==> config.mk <==
export PLATFORM = ihp-sg13g2
export DESIGN_NAME = bus_rr_arbiter_flat
export DESIGN_NICKNAME = d
export VERILOG_FILES = /design/src/rtl/bus_arb_pkg.sv /design/src/rtl/bus_rr_arbiter_if.sv /design/src/rtl/bus_rr_arbiter_rr_picker.sv /design/src/rtl/bus_rr_arbiter.sv /design/src/flat_wrapper.sv
export SDC_FILE = /design/constraint.sdc
export NUM_CORES = 1
export LEC_CHECK = 0
export ABC_AREA = 1
export BUFFER_PORTS_ARGS = -buffer_cell sg13g2_buf_2
export CELL_PAD_IN_SITES_DETAIL_PLACEMENT = 1
export CELL_PAD_IN_SITES_GLOBAL_PLACEMENT = 1
export CORE_UTILIZATION = 35
export CTS_CLUSTER_DIAMETER = 150
export DETAILED_ROUTE_END_ITERATION = 8
export PLACE_DENSITY = 0.83
export SYNTH_ARGS = -nofsm -noshare
export SYNTH_HDL_FRONTEND = slang
export SYNTH_SLANG_ARGS = --single-unit
export TNS_END_PERCENT = 5
==> constraint.sdc <==
create_clock -name clk -period 3.7 [get_ports clk]
set_input_delay 0.555 -clock clk [delete_from_list [all_inputs] [get_ports clk]]
set_output_delay 0.555 -clock clk [all_outputs]
set_load 0.02 [all_outputs]
==> src/rtl/bus_arb_pkg.sv <==
`default_nettype none
// +----------------------------------------------------------------------------+
// | bus_arb_pkg : shared types and sizing helpers for the round-robin arbiter  |
// | Revision    : 1.0                                                          |
// +----------------------------------------------------------------------------+
package bus_arb_pkg;

  localparam int DEF_ADDR_W = 32;
  localparam int DEF_DATA_W = 64;

  typedef enum logic [0:0] {
    IDLE = 1'b0,
    BUS  = 1'b1
  } arb_state_e;

  // Width needed to index n items, never narrower than one bit.
  function automatic int id_width(input int n);
    return (n < 2) ? 1 : $clog2(n);
  endfunction

endpackage
`default_nettype wire

==> src/rtl/bus_rr_arbiter_if.sv <==
`default_nettype none
// +----------------------------------------------------------------------------+
// | bus_rr_arbiter_if : requester-side and bus-side signals of the arbiter     |
// | Revision          : 1.0                                                    |
// +----------------------------------------------------------------------------+
interface bus_rr_arbiter_if
  import bus_arb_pkg::*;
#(
  parameter int NUM_REQ = 4,
  parameter int ADDR_W  = DEF_ADDR_W,
  parameter int DATA_W  = DEF_DATA_W
);

  localparam int ID_W = id_width(NUM_REQ);

  logic [NUM_REQ-1:0]        req_valid;
  logic [NUM_REQ-1:0]        req_write;
  logic [NUM_REQ*ADDR_W-1:0] req_addr;
  logic [NUM_REQ*DATA_W-1:0] req_data;
  logic [NUM_REQ-1:0]        req_grant;
  logic [NUM_REQ-1:0]        req_done;
  logic [NUM_REQ-1:0]        req_error;

  logic [ADDR_W-1:0]         addr;
  logic [ID_W-1:0]           valid;
  logic [DATA_W-1:0]         data;
  logic                      wen;
  logic                      ren;
  logic                      ready;
  logic                      busy;

  modport master (
    input  req_valid, req_write, req_addr, req_data, ready,
    output req_grant, req_done, req_error, addr, valid, data, wen, ren, busy
  );

  modport slave (
    output req_valid, req_write, req_addr, req_data, ready,
    input  req_grant, req_done, req_error, addr, valid, data, wen, ren, busy
  );

endinterface
`default_nettype wire

==> src/rtl/bus_rr_arbiter_rr_picker.sv <==
`default_nettype none
// +----------------------------------------------------------------------------+
// | rr_picker : combinational rotate-priority select, searching from ptr+1     |
// | Revision  : 1.0                                                            |
// +----------------------------------------------------------------------------+
module rr_picker
  import bus_arb_pkg::*;
#(
  parameter  int NUM_REQ = 4,
  localparam int ID_W    = id_width(NUM_REQ)
) (
  input  wire logic [NUM_REQ-1:0] req,
  input  wire logic [ID_W-1:0]    ptr,
  output logic      [NUM_REQ-1:0] grant,
  output logic      [ID_W-1:0]    winner,
  output logic                    any
);

  always_comb begin
    int idx;
    grant  = '0;
    winner = '0;
    any    = 1'b0;
    idx    = 0;
    // The last-served requester is visited last, so it has lowest priority.
    for (int k = 1; k <= NUM_REQ; k++) begin
      idx = (int'(ptr) + k) % NUM_REQ;
      if (!any && req[ID_W'(idx)]) begin
        any                = 1'b1;
        grant[ID_W'(idx)]  = 1'b1;
        winner             = ID_W'(idx);
      end
    end
  end

endmodule
`default_nettype wire

==> src/rtl/bus_rr_arbiter.sv <==
`default_nettype none
// +----------------------------------------------------------------------------+
// | bus_rr_arbiter : round-robin sharing of one single-outstanding bus port    |
// | Revision       : 1.0                                                       |
// +----------------------------------------------------------------------------+
module bus_rr_arbiter
  import bus_arb_pkg::*;
#(
  parameter int NUM_REQ = 4,
  parameter int ADDR_W  = DEF_ADDR_W,
  parameter int DATA_W  = DEF_DATA_W,
  parameter int TIMEOUT = 255
) (
  input wire logic         clk,
  input wire logic         reset,
  bus_rr_arbiter_if.master bus
);

  localparam int ID_W  = id_width(NUM_REQ);
  localparam int CNT_W = id_width(TIMEOUT);
  localparam bit TO_EN = (TIMEOUT > 0);
  localparam logic [CNT_W-1:0] CNT_LAST = CNT_W'((TIMEOUT > 0) ? TIMEOUT - 1 : 0);

  arb_state_e          state_q, state_d;
  logic [ID_W-1:0]     ptr_q, ptr_d;
  logic [ID_W-1:0]     owner_q, owner_d;
  logic [CNT_W-1:0]    cnt_q, cnt_d;
  logic [ADDR_W-1:0]   addr_q, addr_d;
  logic [DATA_W-1:0]   data_q, data_d;
  logic                wen_q, wen_d;
  logic                ren_q, ren_d;
  logic                busy_q, busy_d;
  logic [NUM_REQ-1:0]  grant_q, grant_d;
  logic [NUM_REQ-1:0]  done_q, done_d;
  logic [NUM_REQ-1:0]  error_q, error_d;

  logic [NUM_REQ-1:0]  pick_grant;
  logic [ID_W-1:0]     pick_id;
  logic                pick_any;
  logic [NUM_REQ-1:0]  owner_onehot;

  logic [ADDR_W-1:0]   addr_arr [NUM_REQ];
  logic [DATA_W-1:0]   data_arr [NUM_REQ];

  generate
    for (genvar i = 0; i < NUM_REQ; i++) begin : g_split
      assign addr_arr[i] = bus.req_addr[i*ADDR_W +: ADDR_W];
      assign data_arr[i] = bus.req_data[i*DATA_W +: DATA_W];
    end
  endgenerate

  rr_picker #(
    .NUM_REQ (NUM_REQ)
  ) u_picker (
    .req    (bus.req_valid),
    .ptr    (ptr_q),
    .grant  (pick_grant),
    .winner (pick_id),
    .any    (pick_any)
  );

  assign owner_onehot = {{(NUM_REQ-1){1'b0}}, 1'b1} << owner_q;

  always_comb begin
    state_d = state_q;
    ptr_d   = ptr_q;
    owner_d = owner_q;
    cnt_d   = cnt_q;
    addr_d  = addr_q;
    data_d  = data_q;
    wen_d   = wen_q;
    ren_d   = ren_q;
    grant_d = '0;
    done_d  = '0;
    error_d = '0;
    case (state_q)
      IDLE: begin
        if (pick_any) begin
          state_d = BUS;
          ptr_d   = pick_id;
          owner_d = pick_id;
          cnt_d   = '0;
          addr_d  = addr_arr[pick_id];
          data_d  = bus.req_write[pick_id] ? data_arr[pick_id] : '0;
          wen_d   = bus.req_write[pick_id];
          ren_d   = ~bus.req_write[pick_id];
          grant_d = pick_grant;
        end
      end
      BUS: begin
        // A ready on the last allowed cycle still wins over the timeout.
        if (bus.ready) begin
          done_d  = owner_onehot;
          wen_d   = 1'b0;
          ren_d   = 1'b0;
          state_d = IDLE;
        end else if (TO_EN && (cnt_q == CNT_LAST)) begin
          error_d = owner_onehot;
          wen_d   = 1'b0;
          ren_d   = 1'b0;
          state_d = IDLE;
        end else if (TO_EN) begin
          cnt_d = cnt_q + 1'b1;
        end
      end
      default: state_d = IDLE;
    endcase
    busy_d = (state_d == BUS);
  end

  always_ff @(posedge clk or negedge reset) begin
    if (!reset) begin
      state_q <= IDLE;
      ptr_q   <= ID_W'(NUM_REQ - 1);
      owner_q <= '0;
      cnt_q   <= '0;
      addr_q  <= '0;
      data_q  <= '0;
      wen_q   <= 1'b0;
      ren_q   <= 1'b0;
      busy_q  <= 1'b0;
      grant_q <= '0;
      done_q  <= '0;
      error_q <= '0;
    end else begin
      state_q <= state_d;
      ptr_q   <= ptr_d;
      owner_q <= owner_d;
      cnt_q   <= cnt_d;
      addr_q  <= addr_d;
      data_q  <= data_d;
      wen_q   <= wen_d;
      ren_q   <= ren_d;
      busy_q  <= busy_d;
      grant_q <= grant_d;
      done_q  <= done_d;
      error_q <= error_d;
    end
  end

  assign bus.req_grant = grant_q;
  assign bus.req_done  = done_q;
  assign bus.req_error = error_q;
  assign bus.addr      = addr_q;
  assign bus.valid     = owner_q;
  assign bus.data      = data_q;
  assign bus.wen       = wen_q;
  assign bus.ren       = ren_q;
  assign bus.busy      = busy_q;

endmodule
`default_nettype wire

==> src/flat_wrapper.sv <==
// flat-port wrapper written by rule: the top's interface ports become plain ports
module bus_rr_arbiter_flat import bus_arb_pkg::*;
#(
  parameter int NUM_REQ = 4,
  parameter int ADDR_W  = DEF_ADDR_W,
  parameter int DATA_W  = DEF_DATA_W,
  parameter int TIMEOUT = 255
)
  (clk, reset, bus_req_valid, bus_req_write, bus_req_addr, bus_req_data, bus_ready, bus_req_grant, bus_req_done, bus_req_error, bus_addr, bus_valid, bus_data, bus_wen, bus_ren, bus_busy);
  bus_rr_arbiter_if #(.NUM_REQ(NUM_REQ), .ADDR_W(ADDR_W), .DATA_W(DATA_W)) bus_i ();
  input wire logic clk;
  input wire logic reset;
  input wire logic [$bits(bus_i.req_valid)-1:0] bus_req_valid;
  input wire logic [$bits(bus_i.req_write)-1:0] bus_req_write;
  input wire logic [$bits(bus_i.req_addr)-1:0] bus_req_addr;
  input wire logic [$bits(bus_i.req_data)-1:0] bus_req_data;
  input wire logic [$bits(bus_i.ready)-1:0] bus_ready;
  output wire logic [$bits(bus_i.req_grant)-1:0] bus_req_grant;
  output wire logic [$bits(bus_i.req_done)-1:0] bus_req_done;
  output wire logic [$bits(bus_i.req_error)-1:0] bus_req_error;
  output wire logic [$bits(bus_i.addr)-1:0] bus_addr;
  output wire logic [$bits(bus_i.valid)-1:0] bus_valid;
  output wire logic [$bits(bus_i.data)-1:0] bus_data;
  output wire logic [$bits(bus_i.wen)-1:0] bus_wen;
  output wire logic [$bits(bus_i.ren)-1:0] bus_ren;
  output wire logic [$bits(bus_i.busy)-1:0] bus_busy;
  assign bus_i.req_valid = bus_req_valid;
  assign bus_i.req_write = bus_req_write;
  assign bus_i.req_addr = bus_req_addr;
  assign bus_i.req_data = bus_req_data;
  assign bus_i.ready = bus_ready;
  assign bus_req_grant = bus_i.req_grant;
  assign bus_req_done = bus_i.req_done;
  assign bus_req_error = bus_i.req_error;
  assign bus_addr = bus_i.addr;
  assign bus_valid = bus_i.valid;
  assign bus_data = bus_i.data;
  assign bus_wen = bus_i.wen;
  assign bus_ren = bus_i.ren;
  assign bus_busy = bus_i.busy;
  bus_rr_arbiter #(.NUM_REQ(NUM_REQ), .ADDR_W(ADDR_W), .DATA_W(DATA_W), .TIMEOUT(TIMEOUT)) u_core (.clk(clk), .reset(reset), .bus(bus_i));
endmodule
==> metrics.txt <==
Final ANT Viol Nets=0; violated checks=max-fanout violations; Worst-path clk slew=20 ps; initial antenna violation count=0; number of top-level pins=508; Hold Buf Count CTS=0; All-Layer GR Usage=12.4%; startpoint type of the worst setup path=flip-flop; Tcrit/Tclk final=71.7%; die height=257 um; top cells by area, synth=dfrbpq_1 (34%), nand3_1 (19%), nand2_1 (17%); post-CTS setup buffer count=0; vias in the first global route=12800; Final Max Tran Viols=0; RSZ-0062 raised after global routing=no; Req. time, crit path=3950 ps; final worst setup slack=1050 ps; f_max=377 MHz; port bufs=505; FF-to-FF setup slack=1050 ps; Syn Area/Cell=11.3 um2; CTS buffer count=49; Fill cells=3866; Worst Hold Depth=2; row count=58; pre-CTS setup slack=899 ps; DPL Wire Length=54900 um; Final TNS setup=0 ps; max_cap viols=0; outcome=finished, violations left; wire length of the first global-routing pass=93600 um; CTS root buffer=buf_8; via/cell ratio=5.53; Rel. slew slack=86.5%; die width=257 um; final hold vios=0; total wire length=64300 um; Mapped Area=17300 um2; Worst Path Max Fanout=8; H-Tree Level Count=5; kind of critical path=flip-flop to flip-flop; Area Growth Syn to Fin=36.1%; DR vias=11900; share of the synthesized area in the top cell type=34.2%; wire length on Metal3=29300 um; r2r worst-path depth=19; cells after synthesis=1526; worst-case clock buffer depth=3; final std cells w/o fill=2154; Worst Setup End Kind=flip-flop; endpoints failing setup=0; Metal4 wire len=1970 um; Yosys cell types=28; Critical Path AT=2900 ps; utilization after layout=48.5%; share of cells above drive strength 1=26.6%; WL Metal2=33000 um; DRC=0; full die area=66200 um2; Final Skew=10.4 ps; worst hold path type=flip-flop to flip-flop; gr ovfl total=0; largest net degree at the start of global routing=17; area leader, netlist=dfrbpq_1; DRT Pass-1 Iters=4; Placer Congestion=0.640; Clock Latency Late Sink=370 ps; Synthesis Warnings=1; max-fanout violation count=1; layout net count=2544; CTS tree=done; Tapcells=0; Initial Util=35.6%; post-synthesis sequential area ratio=34.2%; CTS sink count=121; Placed Instances=2098; Worst-Margin Slew=338 ps; Core Region=48600 um2; Seq cells post-synth=121; post-CTS sizing=0; DR WL/cell=29.8 um; DR iter-0 viols=636; ant diodes=0; fin crit period=2650 ps
==> layer usage <==
layer / global-route usage [%] / part of all wire [%]
Metal5: 0 / 0
Metal4: 0.255 / 3.1
Metal3: 20.1 / 46
Metal2: 30.3 / 51
==> through the flow <==
stage / hold WS [ps] / cell area [um2]
2_1_floorplan: 262 / 17300
3_3_place_gp: 280 / 22000
3_5_place_dp: 284 / 22000
4_1_cts: 293 / 23600
5_1_grt: 304 / 23600
6_report: 290 / 23600
==> cell families after synthesis <==
logic type             after synthesis  share of synthesized area (%)
AND/OR/NAND/NOR                   1016                           48.7
other                                1                         0.0419
buffers and inverters              330                           13.8
AO/OA/AOI/OAI                       56                           3.01
XOR/XNOR                             2                          0.168
flip-flops                         121                           34.2
==> Yosys cell counts <==
| cell type | number |
|---|---|
| nor2b_1 | 2 |
| buf_4 | 15 |
| nand3b_1 | 1 |
| nor4_1 | 2 |
| inv_2 | 2 |
| nand4_1 | 3 |
| nand2_2 | 10 |
| nor3_1 | 12 |
| nand2_1 | 408 |
| inv_4 | 2 |
| a22oi_1 | 1 |
| buf_8 | 11 |
| buf_2 | 41 |
| a21o_1 | 3 |
| and3_1 | 1 |
| dfrbpq_1 | 121 |
| o21ai_1 | 41 |
| xnor2_1 | 2 |
| a21oi_1 | 11 |
| inv_1 | 212 |
| inv_8 | 1 |
| nor2_1 | 47 |
| nand3_1 | 360 |
| and2_1 | 1 |
| nor2_2 | 4 |
| tielo | 1 |
| nand2b_1 | 165 |
| buf_1 | 46 |
==> flip-flops by register name, indices dropped and copies added, names as in the netlist <==
name                  count
u_core.state_q            1
u_core.bus.ren            1
u_core.bus.req_grant      2
u_core.bus.req_done       4
u_core.ptr_q              2
u_core.bus.req_error      4
u_core.cnt_q              8
u_core.bus.valid          2
u_core.bus.data          64
u_core.bus.wen            1
u_core.bus.addr          32
==> area by class of cell <==
cell class / count / area (um2) / area share [%]
Clock buffer: 49 / 1500 / 6.38
Clock inverter: 7 / 38.1 / 0.162
Inverter: 217 / 1210 / 5.13
Multi-Input combinational cell: 1074 / 8980 / 38.1
Sequential cell: 121 / 5930 / 25.2
Tie cell: 2 / 14.5 / 0.0616
Timing Repair Buffer: 684 / 5880 / 25.0
==> worst max-delay path, cell delays in order (launching register included) <==
cell      delay (ps)
dfrbpq_1         240
inv_4             40
buf_1            170
nand2_1          140
nand2_1           80
nor2_1            70
nor2_1           110
nand2_2           90
nand3_1          110
buf_1            220
buf_1            230
buf_1            200
buf_1            160
buf_1            170
buf_1            190
nand3_1          110
nand3_1           70
nand2_1           60
nand3_1           40
nand2_1           50
==> cells in the final DEF (no fill, tap or decap), drive strengths merged <==
| cell | Yosys | layout |
|---|---|---|
| a21o | 3 | 3 |
| nand3 | 360 | 360 |
| xnor2 | 2 | 2 |
| o21ai | 41 | 41 |
| a22oi | 1 | 1 |
| dfrbpq | 121 | 121 |
| nand2b | 165 | 165 |
| inv | 217 | 224 |
| nor3 | 12 | 12 |
| nor2b | 2 | 2 |
| nand4 | 3 | 3 |
| nor4 | 2 | 2 |
| buf | 113 | 733 |
| tielo | 1 | 2 |
| a21oi | 11 | 11 |
| nand2 | 418 | 418 |
| and2 | 1 | 1 |
| and3 | 1 | 1 |
| nand3b | 1 | 1 |
| nor2 | 51 | 51 |
==> final timing paths <==
path	to	startpoint
worst max register to register	u_core.bus.data[22]	u_core.ptr_q[0]
worst max-delay path	u_core.bus.data[22]	u_core.ptr_q[0]
min in group asynchronous	u_core.bus.data[48]	reset
worst min register to register	u_core.bus.data[6]	u_core.bus.data[6]
worst min-delay path	u_core.bus.data[6]	u_core.bus.data[6]
max in group asynchronous	u_core.bus.addr[18]	reset
Power is not shown: default switching activity piles up to over one toggle a cycle in this logic, so the estimate is an artifact.
